## src/rtl/alu_nibble_sequencer_pkg.sv

```systemverilog
// Shared types and constants for the nibble-serial ALU sequencer.
// Imported by the bus interface and the sequencer.
package alu_seq_pkg;

    localparam int NIBBLE_W = 4;

    typedef enum logic [1:0] {
        IDLE = 2'd0,
        RUN  = 2'd1,
        DONE = 2'd2
    } seq_state_e;

    // Passes through the 4-bit ALU needed for an operand of the given width
    function automatic int nibbles_for(input int width);
        return width / NIBBLE_W;
    endfunction

endpackage

```

## src/rtl/alu_nibble_sequencer_if.sv

```systemverilog
// Request/response and alu4bit-facing signal bundle for the sequencer.
// "slave" is the sequencer's view; "master" is the surrounding logic's view.
interface alu_nibble_sequencer_if #(
    parameter int WIDTH = 16
);
    import alu_seq_pkg::*;

    logic                req_valid;
    logic                req_ready;
    logic [WIDTH-1:0]    req_a;
    logic [WIDTH-1:0]    req_b;
    logic [3:0]          req_s;
    logic                req_m;
    logic                req_cin;

    logic [NIBBLE_W-1:0] alu_a;
    logic [NIBBLE_W-1:0] alu_b;
    logic [3:0]          alu_s;
    logic                alu_m;
    logic                alu_cin;
    logic [NIBBLE_W-1:0] alu_f;
    logic                alu_cout;

    logic                rsp_valid;
    logic                rsp_ready;
    logic [WIDTH-1:0]    rsp_f;
    logic                rsp_cout;
    logic                rsp_zero;

    modport slave (
        input  req_valid, req_a, req_b, req_s, req_m, req_cin,
        output req_ready,
        output alu_a, alu_b, alu_s, alu_m, alu_cin,
        input  alu_f, alu_cout,
        output rsp_valid, rsp_f, rsp_cout, rsp_zero,
        input  rsp_ready
    );

    modport master (
        output req_valid, req_a, req_b, req_s, req_m, req_cin,
        input  req_ready,
        input  alu_a, alu_b, alu_s, alu_m, alu_cin,
        output alu_f, alu_cout,
        input  rsp_valid, rsp_f, rsp_cout, rsp_zero,
        output rsp_ready
    );

endinterface

```

## src/rtl/alu_nibble_sequencer.sv

```systemverilog
// Runs a WIDTH-bit ALU operation through an external 4-bit alu4bit, one nibble
// per cycle, rippling the carry between nibbles through a register.
import alu_seq_pkg::*;

module alu_nibble_sequencer #(
    parameter int WIDTH = 16   // multiple of 4, at least 8
) (
    input  logic                   clk,
    input  logic                   rst_n,
    alu_nibble_sequencer_if.slave  bus
);

    localparam int NIBBLES = nibbles_for(WIDTH);
    localparam int IDX_W   = (NIBBLES > 1) ? $clog2(NIBBLES) : 1;
    localparam logic [IDX_W-1:0] LAST_IDX = IDX_W'(NIBBLES - 1);

    seq_state_e          r_state;
    seq_state_e          w_state_next;
    logic [WIDTH-1:0]    r_a;
    logic [WIDTH-1:0]    r_b;
    logic [3:0]          r_s;
    logic                r_m;
    logic                r_carry;
    logic [IDX_W-1:0]    r_idx;

    logic                w_accept;
    logic                w_run;
    logic [NIBBLE_W-1:0] w_a_nib [NIBBLES];
    logic [NIBBLE_W-1:0] w_b_nib [NIBBLES];
    logic [WIDTH-1:0]    w_f;

    assign w_accept = (r_state == IDLE) && bus.req_valid;
    assign w_run    = (r_state == RUN);

    // Operand slicing and per-nibble result capture; each result nibble is
    // written only on the pass whose index selects it.
    generate
        for (genvar gi = 0; gi < NIBBLES; gi++) begin : g_nib
            logic [NIBBLE_W-1:0] r_f_nib;

            assign w_a_nib[gi] = r_a[gi*NIBBLE_W +: NIBBLE_W];
            assign w_b_nib[gi] = r_b[gi*NIBBLE_W +: NIBBLE_W];
            assign w_f[gi*NIBBLE_W +: NIBBLE_W] = r_f_nib;

            always_ff @(posedge clk or negedge rst_n) begin
                if (!rst_n) begin
                    r_f_nib <= '0;
                end else if (w_accept) begin
                    r_f_nib <= '0;
                end else if (w_run && (r_idx == IDX_W'(gi))) begin
                    r_f_nib <= bus.alu_f;
                end
            end
        end
    endgenerate

    always_ff @(posedge clk or negedge rst_n) begin
        if (!rst_n) begin
            r_state <= IDLE;
            r_a     <= '0;
            r_b     <= '0;
            r_s     <= '0;
            r_m     <= 1'b0;
            r_carry <= 1'b0;
            r_idx   <= '0;
        end else begin
            r_state <= w_state_next;
            if (w_accept) begin
                r_a     <= bus.req_a;
                r_b     <= bus.req_b;
                r_s     <= bus.req_s;
                r_m     <= bus.req_m;
                r_carry <= bus.req_cin;
                r_idx   <= '0;
            end else if (w_run) begin
                // Carry chains in logic mode too; cout is taken exactly as the ALU gives it
                r_carry <= bus.alu_cout;
                if (r_idx != LAST_IDX) begin
                    r_idx <= r_idx + 1'b1;
                end
            end
        end
    end

    always_comb begin
        w_state_next  = r_state;
        bus.req_ready = 1'b0;
        bus.alu_a     = '0;
        bus.alu_b     = '0;
        bus.alu_s     = '0;
        bus.alu_m     = 1'b0;
        bus.alu_cin   = 1'b0;
        bus.rsp_valid = 1'b0;
        bus.rsp_f     = '0;
        bus.rsp_cout  = 1'b0;
        bus.rsp_zero  = 1'b0;

        case (r_state)
            IDLE: begin
                bus.req_ready = 1'b1;
                if (bus.req_valid) begin
                    w_state_next = RUN;
                end
            end
            RUN: begin
                bus.alu_a   = w_a_nib[r_idx];
                bus.alu_b   = w_b_nib[r_idx];
                bus.alu_s   = r_s;
                bus.alu_m   = r_m;
                bus.alu_cin = r_carry;
                if (r_idx == LAST_IDX) begin
                    w_state_next = DONE;
                end
            end
            DONE: begin
                // Response is held from registers, so it cannot move until accepted
                bus.rsp_valid = 1'b1;
                bus.rsp_f     = w_f;
                bus.rsp_cout  = r_carry;
                bus.rsp_zero  = (w_f == '0);
                if (bus.rsp_ready) begin
                    w_state_next = IDLE;
                end
            end
            default: begin
                w_state_next = IDLE;
            end
        endcase
    end

endmodule

```

## src/flat_wrapper.sv

```systemverilog
// flat-port wrapper written by rule: the top's interface ports become plain ports
module alu_nibble_sequencer_flat 
#(
    parameter int WIDTH = 16                               
)
  (clk, rst_n, bus_req_valid, bus_req_a, bus_req_b, bus_req_s, bus_req_m, bus_req_cin, bus_req_ready, bus_alu_a, bus_alu_b, bus_alu_s, bus_alu_m, bus_alu_cin, bus_alu_f, bus_alu_cout, bus_rsp_valid, bus_rsp_f, bus_rsp_cout, bus_rsp_zero, bus_rsp_ready);
  alu_nibble_sequencer_if #(.WIDTH(WIDTH)) bus_i ();
  input  logic clk;
  input  logic rst_n;
  input wire logic [$bits(bus_i.req_valid)-1:0] bus_req_valid;
  input wire logic [$bits(bus_i.req_a)-1:0] bus_req_a;
  input wire logic [$bits(bus_i.req_b)-1:0] bus_req_b;
  input wire logic [$bits(bus_i.req_s)-1:0] bus_req_s;
  input wire logic [$bits(bus_i.req_m)-1:0] bus_req_m;
  input wire logic [$bits(bus_i.req_cin)-1:0] bus_req_cin;
  output wire logic [$bits(bus_i.req_ready)-1:0] bus_req_ready;
  output wire logic [$bits(bus_i.alu_a)-1:0] bus_alu_a;
  output wire logic [$bits(bus_i.alu_b)-1:0] bus_alu_b;
  output wire logic [$bits(bus_i.alu_s)-1:0] bus_alu_s;
  output wire logic [$bits(bus_i.alu_m)-1:0] bus_alu_m;
  output wire logic [$bits(bus_i.alu_cin)-1:0] bus_alu_cin;
  input wire logic [$bits(bus_i.alu_f)-1:0] bus_alu_f;
  input wire logic [$bits(bus_i.alu_cout)-1:0] bus_alu_cout;
  output wire logic [$bits(bus_i.rsp_valid)-1:0] bus_rsp_valid;
  output wire logic [$bits(bus_i.rsp_f)-1:0] bus_rsp_f;
  output wire logic [$bits(bus_i.rsp_cout)-1:0] bus_rsp_cout;
  output wire logic [$bits(bus_i.rsp_zero)-1:0] bus_rsp_zero;
  input wire logic [$bits(bus_i.rsp_ready)-1:0] bus_rsp_ready;
  assign bus_i.req_valid = bus_req_valid;
  assign bus_i.req_a = bus_req_a;
  assign bus_i.req_b = bus_req_b;
  assign bus_i.req_s = bus_req_s;
  assign bus_i.req_m = bus_req_m;
  assign bus_i.req_cin = bus_req_cin;
  assign bus_req_ready = bus_i.req_ready;
  assign bus_alu_a = bus_i.alu_a;
  assign bus_alu_b = bus_i.alu_b;
  assign bus_alu_s = bus_i.alu_s;
  assign bus_alu_m = bus_i.alu_m;
  assign bus_alu_cin = bus_i.alu_cin;
  assign bus_i.alu_f = bus_alu_f;
  assign bus_i.alu_cout = bus_alu_cout;
  assign bus_rsp_valid = bus_i.rsp_valid;
  assign bus_rsp_f = bus_i.rsp_f;
  assign bus_rsp_cout = bus_i.rsp_cout;
  assign bus_rsp_zero = bus_i.rsp_zero;
  assign bus_i.rsp_ready = bus_rsp_ready;
  alu_nibble_sequencer #(.WIDTH(WIDTH)) u_core (.clk(clk), .rst_n(rst_n), .bus(bus_i));
endmodule
```

## config.mk

```make
export PLATFORM = ihp-sg13g2
export DESIGN_NAME = alu_nibble_sequencer_flat
export DESIGN_NICKNAME = d
export VERILOG_FILES = /design/src/rtl/alu_nibble_sequencer_pkg.sv /design/src/rtl/alu_nibble_sequencer_if.sv /design/src/rtl/alu_nibble_sequencer.sv /design/src/flat_wrapper.sv
export SDC_FILE = /design/constraint.sdc
export NUM_CORES = 1
export LEC_CHECK = 0
export ABC_AREA = 1
export BUFFER_PORTS_ARGS = -buffer_cell sg13g2_buf_1
export CAP_MARGIN = 5
export CORE_MARGIN = 18
export CORE_UTILIZATION = 30
export CTS_BUF_LIST = sg13g2_buf_4 sg13g2_buf_8
export CTS_CLUSTER_DIAMETER = 100
export DETAILED_ROUTE_END_ITERATION = 8
export PLACE_DENSITY = 0.53
export SLEW_MARGIN = 20
export SYNTH_ARGS = -nofsm -noshare
export SYNTH_HDL_FRONTEND = slang
export SYNTH_SLANG_ARGS = --single-unit
```

## constraint.sdc

```tcl
create_clock -name clk -period 0.8 [get_ports clk]
set_input_delay 0.12 -clock clk [delete_from_list [all_inputs] [get_ports clk]]
set_output_delay 0.12 -clock clk [all_outputs]
set_load 0.01 [all_outputs]
```

After elaboration in Yosys (flattened, before gate mapping)
Index checks and enable logic that the tools add are counted.
{"block": "totals", "reg_bits": 58, "latchBits": 0, "ramBits": 0, "romBits": 0, "inputBits": 47, "output_inout_bits": 34, "n_memories": 0}
{"block": "op_classes", "addsub": 1, "mul": 0, "n_div": 0, "order_cmp": 1, "eq_ne": 9, "n_shift": 0, "muxes": 33, "bitwise_logic": 1, "n_reduce_logical": 16}
{"op": "$mux 4", "n": 15}
{"op": "$bmux 4 s2", "n": 2}
{"op": "$logic_not 16->1", "n": 1}
{"op": "$mux 16", "n": 1}
{"op": "$mux 2", "n": 6}
{"op": "$reduce_bool 2->1", "n": 6}
{"op": "$mux 1", "n": 8}
{"op": "$ne 2x2->1 const B", "n": 4}
{"op": "$eq 2x2->1 const B", "n": 3}
{"op": "$pmux 2 s3", "n": 1}
{"op": "$logic_and 1x1->1", "n": 5}
{"op": "$eq 2x1->1 const B", "n": 2}
{"op": "$logic_not 2->1", "n": 2}
{"op": "$ge 3x3->1 const B", "n": 1}
{"op": "$not 2->3", "n": 1}
{"op": "$reduce_and 3->1", "n": 1}
{"op": "$add 2x1->2 const B", "n": 1}
{"op": "$reduce_and 2->1", "n": 1}

Logic depth before layout (Yosys ltp)
Gate-level depths: netlist of run 1.
{"block": "depth", "word_depth": 5, "ltp_mapped": 6}

Worst setup path after synthesis of run 1
No wires, ideal clock.
{"block": "synth_timing", "path_kind": "register -> register", "startpoint": "register u_core.r_state[1]", "endpoint": "register u_core.r_a[10]", "arrival_ps": 708, "required_time_ps": 679, "path_slack_ps": -29, "path_stages_with_launch": 7, "path_buffers": 2, "period_less_slack_ps": 829, "cell_sequence": "dfrbpq_1 -> nor2_2 -> nand2_2 -> buf_2 -> buf_2 -> nand2_1 -> o21ai_1"}
{"block": "synth_via", "elab_chain_cells": 2}
{"item": "start: declaration", "line": "alu_nibble_sequencer.sv:17", "rtl": "seq_state_e r_state;"}
{"item": "start signal: assignment", "line": "alu_nibble_sequencer.sv:67", "rtl": "r_state <= w_state_next;"}
{"item": "$logic_not 2->1", "line": "alu_nibble_sequencer.sv:32", "rtl": "assign w_accept = (r_state == IDLE) && bus.req_valid;"}
{"item": "$logic_and 1x1->1", "line": "alu_nibble_sequencer.sv:32"}
{"item": "end signal: assignment", "line": "alu_nibble_sequencer.sv:69", "rtl": "r_a <= bus.req_a;"}
{"item": "end: declaration", "line": "alu_nibble_sequencer.sv:19", "rtl": "logic [WIDTH-1:0] r_a;"}
No other way between the ends.
A chain may end at the register's enable or synchronous reset.

Worst setup path after layout of run 1
{"block": "layout_timing", "startpoint": "register u_core.r_idx[0]", "endpoint": "output bus_alu_b[0]"}
{"block": "layout_via", "elab_chain_cells": 5}
{"item": "start: declaration", "line": "alu_nibble_sequencer.sv:24", "rtl": "logic [IDX_W-1:0] r_idx;"}
{"item": "start signal: assignment", "line": "alu_nibble_sequencer.sv:79", "rtl": "r_idx <= r_idx + 1'b1;"}
{"item": "$not 2->3 (not written as such)", "line": "alu_nibble_sequencer.sv:107", "rtl": "bus.alu_b = w_b_nib[r_idx];"}
{"item": "$bmux 4 s2", "line": "alu_nibble_sequencer.sv:107"}
{"item": "$mux 4 (not written as such) (2 in series)", "line": "alu_nibble_sequencer.sv:107"}
{"item": "$mux 4", "line": "alu_nibble_sequencer.sv:98", "rtl": "case (r_state)"}
{"item": "end: declaration", "line": "flat_wrapper.sv:18", "rtl": "output wire logic [$bits(bus_i.alu_b)-1:0] bus_alu_b;"}
No other way between the ends. The select of a mux whose other input is x is not followed.

==> out/metrics.cfg, run 1 <==
[worst_hold_path]
hold_class=in2reg
worstHoldEndpoint=u_core.g_nib[2].r_f_nib[0]$_DFFE_PN0P_
worstHoldStart=bus_alu_f[0]
whs_path_depth=3

[routing]
wl_um=12300
drc=0
ant_nets=0
vias=2925
detail_route.wl_per_cell_um=21.0
drt-initial-drc-count=96
drt-vias-per-instance=4.97
firstDrtPassIters=4

[sta]
setup_viol=92
rsz0062_at_grt=yes
worst_pin_slew_ns=0.219
fin_setup_tns_ns=-21.41
fin_crit_sh_pct=151
slew_viol_final=0
finalWorstSetupSlack_ns=-0.408
maxSlewHeadroom_pct=91.3
fin_crit_ns=1.21
fmax_ghz=0.828
fin_skew_ns=0.00278
finalHoldViolCount=0
drv_fanout=1

[floorplanning]
core_area_mm2=0.0177
ios=81
die_h_um=170
die-area_mm2=0.0289
start_util_pct=30.5
tap_cells=0
rows=35
die_w_um=170

[global_routing]
grt_first_pass_wirelength_um=19400
grt_use_metal3_pct=10.0
metal4_usage_pct=0
antenna_found_initial=0
grt_busiest_layer=Metal2
grt_overflow=0
track_usage_pct=5.99
grt_max_degree=17
metal2_usage_pct=14.4
grt_pass1_vias=3121

[setup_path]
crit_fanout=4
arrival_ns=1.09
reg2reg_to=u_core.r_s[0]$_DFFE_PN0P_
worstSetupPathType=reg2out
ff2ff_setup_slack_ns=-0.25
r2r-start=u_core.r_state[0]$_DFFE_PN0P_
worstRegToRegCells=7
required_ns=0.68
setup.worst_path.end_class=output port
start_kind=flop

[cts]
cts_buffers=17
cts.htree.levels=4
cts_max_path_buffers=2
insertion_delay_ns=0.33
clkTransAtPathRegs_ns=0.03
cts_tree=built
cts_sinks=58
clk_root_buffer_cell=buf_4

[yosys]
synth.most_common_cell=nand2_1
netlist_instances=379
synth_top_cell_area_share_pct=52.8
synthFlopType=dfrbpq_1
syn_nets=426
synth_common_cells=104 x nand2_1, 58 x dfrbpq_1, 51 x inv_1, 38 x nor2_1
syn_avg_cell_area_um2=14.2
synth_top_cell_by_area=dfrbpq_1
synth.distinct_cells=19
ys_top_cells_by_area=dfrbpq_1 53%, nand2_1 14%, nand3_1 6.2%
ys_seq_elements=58
synth_area_mm2=0.00538
synth.yosys.seq_area_share_pct=52.8
yosysWarnings=1

[cells_and_area]
seq_area_mm2=0.00285
utilization_pct=48.7
diodes=0
multi_input_area_mm2=0.00230
area_delta_synth_final_pct=59.6
drive_gt1_share_pct=29.4
final_cell_area_mm2=0.00859
nNetsFinal=631
nFillCells=1068

[power]
switchingPower_uw=4100
power_density_mw_per_mm2=1690
internal-power_uw=10400
p_sw_share_pct=28.2
seqPwrFrac_pct=43.4
irDropWorstVdd_v=0.0219
clockPowerShare_pct=16.5
power_leakage_uw=0.633
p_comb_share_pct=40.1

[status]
violations=fanout limit, setup timing
status=finished with violations

[placement]
place.gp.congestion=0.513
port_buffers=80
dp_hpwl_um=9300
place_area_mm2=0.00652

[job]
cap_violations=0

[flip-flops by register name, summed over array words and instances, names as in the netlist]
signal / cells
u_core.r_idx: 2
u_core.r_m: 1
u_core.g_nib.r_f_nib: 16
u_core.r_a: 16
u_core.r_b: 16
u_core.r_s: 4
u_core.r_carry: 1
u_core.r_state: 2
[cell type report]
cell class                 count  share of cell area, %
multi-input combinational    251                   26.8
inverter                      53                   3.53
clock buffer                  17                   4.56
sequential                    58                   33.2
clock inverter                 6                  0.380
timing repair buffer         203                   31.6
[worst max-delay path: stages, from the launching register on]
cell	delay, ns
dfrbpq_2	0.21
inv_4	0.04
nor2_2	0.10
buf_2	0.13
nand2_2	0.05
nand2_2	0.04
nor2_2	0.04
nor2_2	0.06
buf_2	0.09
[stage by stage]
| step | cells | hold WS, ns | setup WS (ns) | power [µW] |
|---|---|---|---|---|
| floorplan | 379 | 0.217 | -0.0205 | 8580 |
| global placement | 510 | 0.279 | -0.0878 | 10200 |
| detailed placement | 510 | 0.279 | -0.143 | 10300 |
| CTS | 581 | 0.0119 | -0.434 | 14200 |
| global route | 588 | 0.0194 | -0.496 | 15400 |
| finish | 588 | 0.0305 | -0.408 | 14500 |
[cells by family (layout without fill, tap and decap cells)]
| logic type | count (synthesis) | count (layout) | synth area share [%] |
|---|---|---|---|
| simple gates | 211 | 211 | 31.4 |
| buf+inv | 70 | 279 | 8.93 |
| compound gates | 40 | 40 | 6.88 |
| flops | 58 | 58 | 52.8 |
[worst max path at each step]
stage | start | endpoint | depth (start not counted)
2_1_floorplan | u_core.r_state[0]$_DFFE_PN0P_ | bus_rsp_zero | 5
3_3_place_gp | u_core.r_idx[0]$_DFFE_PN0P_ | bus_alu_a[3] | 8
3_5_place_dp | u_core.r_idx[0]$_DFFE_PN0P_ | bus_alu_a[1] | 8
4_1_cts | u_core.r_idx[0]$_DFFE_PN0P_ | bus_alu_a[0] | 8
5_1_grt | u_core.r_idx[1]$_DFFE_PN0P_ | bus_alu_a[1] | 7
6_report | u_core.r_idx[0]$_DFFE_PN0P_ | bus_alu_b[0] | 8
[layer usage]
metal   up-vias  wire length, µm
Metal3       22             5570
Metal2     1251             6650
Metal1     1652                -
Metal5        -                0
Metal4        0              128
[layout by cell type, fill, tap and decap left out, drive strengths merged]
| cell | n |
|---|---|
| a21o | 2 |
| a21oi | 1 |
| buf | 180 |
| dfrbpq | 58 |
| dlygate4sd3 | 40 |
| inv | 59 |
| nand2 | 107 |
| nand3 | 37 |
| nand4 | 8 |
| nor2 | 42 |
| nor2b | 14 |
| nor3 | 3 |
| o21ai | 37 |
[power by group through the flow]
stage               registers, µW  logic (µW)  clock network (µW)
finish                       6310        5820                2410
floorplan                    6130        2450                   0
global placement             6280        3920                   0
global route                 6430        6370                2590
detailed placement           6280        3970                   0
CTS                          6300        5400                2470
[repair_timing]
action,CTS,global route
hold buffers,40,0
setup endpoints to repair,90,92
setup buffers,8,10
gates resized for setup,112,44
pin swaps,24,16
hold endpoints to repair,39,0
No activity file was read; power rests on OpenSTA's default activity.
==> run 2: changes to the inputs <==
--- a/config.mk
+++ b/config.mk
@@ -13,7 +13,6 @@
 export CTS_BUF_LIST = sg13g2_buf_4 sg13g2_buf_8
 export CTS_CLUSTER_DIAMETER = 100
 export DETAILED_ROUTE_END_ITERATION = 8
-export PLACE_DENSITY = 0.53
 export SLEW_MARGIN = 20
 export SYNTH_ARGS = -nofsm -noshare
 export SYNTH_HDL_FRONTEND = slang
==> run 2 against run 1 <==
Clock skew increased by 0.0062 ns. Maximum frequency shrank 0.76%. Largest power group unchanged. Highest routed layer is now Metal5. Cell area rose by 1.1%. Combinational power rose by 5.8%. Cell count shrank 0.17%. Non-clock buffer count fell by 1. The run still ends with fanout limit, setup timing unresolved.
==> out/metrics.cfg, run 2 (synthesized netlist as in run 1, its figures left out) <==
[cells_and_area]
nNetsFinal=630  ; -0.16%
area_delta_synth_final_pct=61.3
nFillCells=1030  ; -3.6%
multi_input_area_mm2=0.00231  ; +0.32%
reg_top3=u_core.g_nib.r_f_nib: 16 flops, u_core.r_a: 16 flops, u_core.r_b: 16 flops
layout_common_cells=75 x nand2_1, 73 x buf_1, 55 x inv_1
drive_gt1_share_pct=31.9  ; +2.4 points
diodes=0  ; unchanged
final_common_cell=nand2_1
seq_area_mm2=0.00285  ; about the same

[status]
status=finished with violations
violations=fanout limit, setup timing

[power]
p_sw_share_pct=28.7  ; +0.51 points
p_comb_share_pct=41.3  ; +1.2 points
power_leakage_uw=0.636  ; +0.53%
clockPowerShare_pct=16.2  ; -0.3 points
switchingPower_uw=4280  ; +4.4%
seqPwrFrac_pct=42.5  ; -0.9 points
irDropWorstVdd_v=0.0253  ; +16%
power_density_mw_per_mm2=1720  ; +1.5%
internal-power_uw=10600  ; +1.8%

[global_routing]
grt_max_degree=17  ; unchanged
grt_pass1_vias=3203  ; +2.6%
track_usage_pct=6.35  ; +0.36 points
grt_overflow=0  ; unchanged
grt_busiest_layer=Metal2
metal4_usage_pct=0.159  ; +0.16 points
grt_use_metal3_pct=9.89  ; -0.15 points
antenna_found_initial=0  ; unchanged
metal2_usage_pct=16.1  ; +1.7 points
grt_first_pass_wirelength_um=20500  ; +5.8%

[cts]
insertion_delay_ns=0.34  ; about the same
clkTransAtPathRegs_ns=0.03  ; about the same
cts_buffers=17  ; unchanged
cts_tree=built
cts_max_path_buffers=2  ; unchanged
clk_root_buffer_cell=buf_4
cts_sinks=58  ; unchanged
cts.htree.levels=4  ; unchanged

[floorplanning]
ios=81  ; unchanged
core_area_mm2=0.0177  ; unchanged
die_w_um=170  ; unchanged
start_util_pct=30.5  ; unchanged
rows=35  ; unchanged
tap_cells=0  ; unchanged
die-area_mm2=0.0289  ; unchanged
die_h_um=170  ; unchanged

[setup_path]
arrival_ns=1.10  ; about the same
crit_fanout=6  ; +2
setup.worst_path.end_class=output port
required_ns=0.68  ; about the same
worstRegToRegCells=8  ; +1
start_kind=flop
worstSetupPathType=reg2out

[placement]
place.gp.congestion=0.511  ; -0.51%
port_buffers=80  ; unchanged
dp_hpwl_um=9540  ; +2.7%
pre_cts_ws_ns=-0.133  ; +0.0101 ns

[sta]
whs_ns=0.0176  ; -0.0129 ns
finalWorstSetupSlack_ns=-0.418  ; -0.00927 ns
worst_pin_slew_ns=0.191  ; -0.0281 ns
fin_skew_ns=0.00901  ; +0.00623 ns
fin_crit_sh_pct=152  ; +1.2 points
maxSlewHeadroom_pct=92.4  ; +1.1 points
drv_fanout=1  ; unchanged
fin_crit_ns=1.22  ; +0.00927 ns
rsz0062_at_grt=yes
finalHoldViolCount=0  ; unchanged
setup_viol=92  ; unchanged
slew_viol_final=0  ; unchanged
fmax_ghz=0.821  ; -0.76%

[worst_hold_path]
whs_path_depth=3  ; unchanged
hold_class=in2reg

[job]
cap_violations=0  ; unchanged

[routing]
detail_route.wl_per_cell_um=22.6  ; +7.6%
vias=3052  ; +4.3%
firstDrtPassIters=4  ; unchanged
wl_um=13300  ; +7.5%
ant_nets=0  ; unchanged
drc=0  ; unchanged
drt-vias-per-instance=5.20  ; +4.5%
drt-initial-drc-count=107  ; +11%

-- run 2: changes by cell type in the layout (fill, tap and decap cells not counted), sizes merged --
cell         before  now
dlygate4sd3      40   41
buf             180  178
-- run 2: power groups by stage --
stage | registers (µW) | logic [µW] | clock network [µW]
2_1_floorplan | 6130 | 2450 | 0
3_3_place_gp | 6290 | 3660 | 0
3_5_place_dp | 6310 | 3780 | 0
4_1_cts | 6320 | 5670 | 2450
5_1_grt | 6460 | 6710 | 2620
6_report | 6340 | 6160 | 2410
-- run 2: final timing paths --
path / from / slack, ns / to
max in group asynchronous: rst_n / 0.51 / u_core.r_a[5]$_DFFE_PN0P_
setup reg to reg: u_core.r_state[1]$_DFFE_PN0P_ / -0.25 / u_core.r_s[0]$_DFFE_PN0P_
setup / recovery: u_core.r_idx[0]$_DFFE_PN0P_ / -0.42 / bus_alu_a[1]
min in group asynchronous: rst_n / 0.08 / u_core.g_nib[0].r_f_nib[2]$_DFFE_PN0P_
hold reg to reg: u_core.r_m$_DFFE_PN0P_ / 0.28 / u_core.r_m$_DFFE_PN0P_
hold / removal: bus_alu_f[3] / 0.02 / u_core.g_nib[3].r_f_nib[3]$_DFFE_PN0P_
-- run 2: critical path, stage by stage (launching register included) --
cell and delay (ns):
dfrbpq_2 0.21, inv_2 0.04, nor2_2 0.12, buf_1 0.11, nand2_2 0.04, nand2_2 0.03, nor2_2 0.03, nor2_2 0.08
buf_2 0.10
-- run 2: timing repair --
action / in CTS / in global routing
setup endpoints to repair: 91 / 92
resized for setup: 137 / 48
pin swaps: 33 / 23
endpoints found under the hold margin: 39 / 1
setup buffers: 17 / 10
hold buffers: 40 / 1
-- run 2: per-layer routing --
metal / part of all wire (%) / wire (µm) / up-vias
Metal1: - / - / 1649
Metal2: 54 / 7210 / 1318
Metal3: 42 / 5590 / 82
Metal4: 3.3 / 442 / 3
Metal5: 0.20 / 27 / -
-- run 2: layout make-up --
type / instances / area share [%]
clock buffer: 17 / 4.51
timing repair buffer: 202 / 32.2
clock inverter: 6 / 0.376
multi-input combinational: 251 / 26.6
sequential: 58 / 32.8
inverter: 53 / 3.57
-- run 2: through the flow --
step | power, µW | utilization (%) | TNS [ns] | cell area (µm²) | std cells
after CTS | 14400 | 47.7 | -22.49 | 8420 | 580
after floorplan | 8580 | - | -0.0852 | 5400 | 379
final | 14900 | 49.2 | -22.62 | 8690 | 587
after detailed placement | 10100 | 35.9 | -5.64 | 6340 | 500
after global routing | 15800 | 49.2 | -30.24 | 8690 | 587
after global placement | 9950 | 35.9 | -3.56 | 6340 | 500
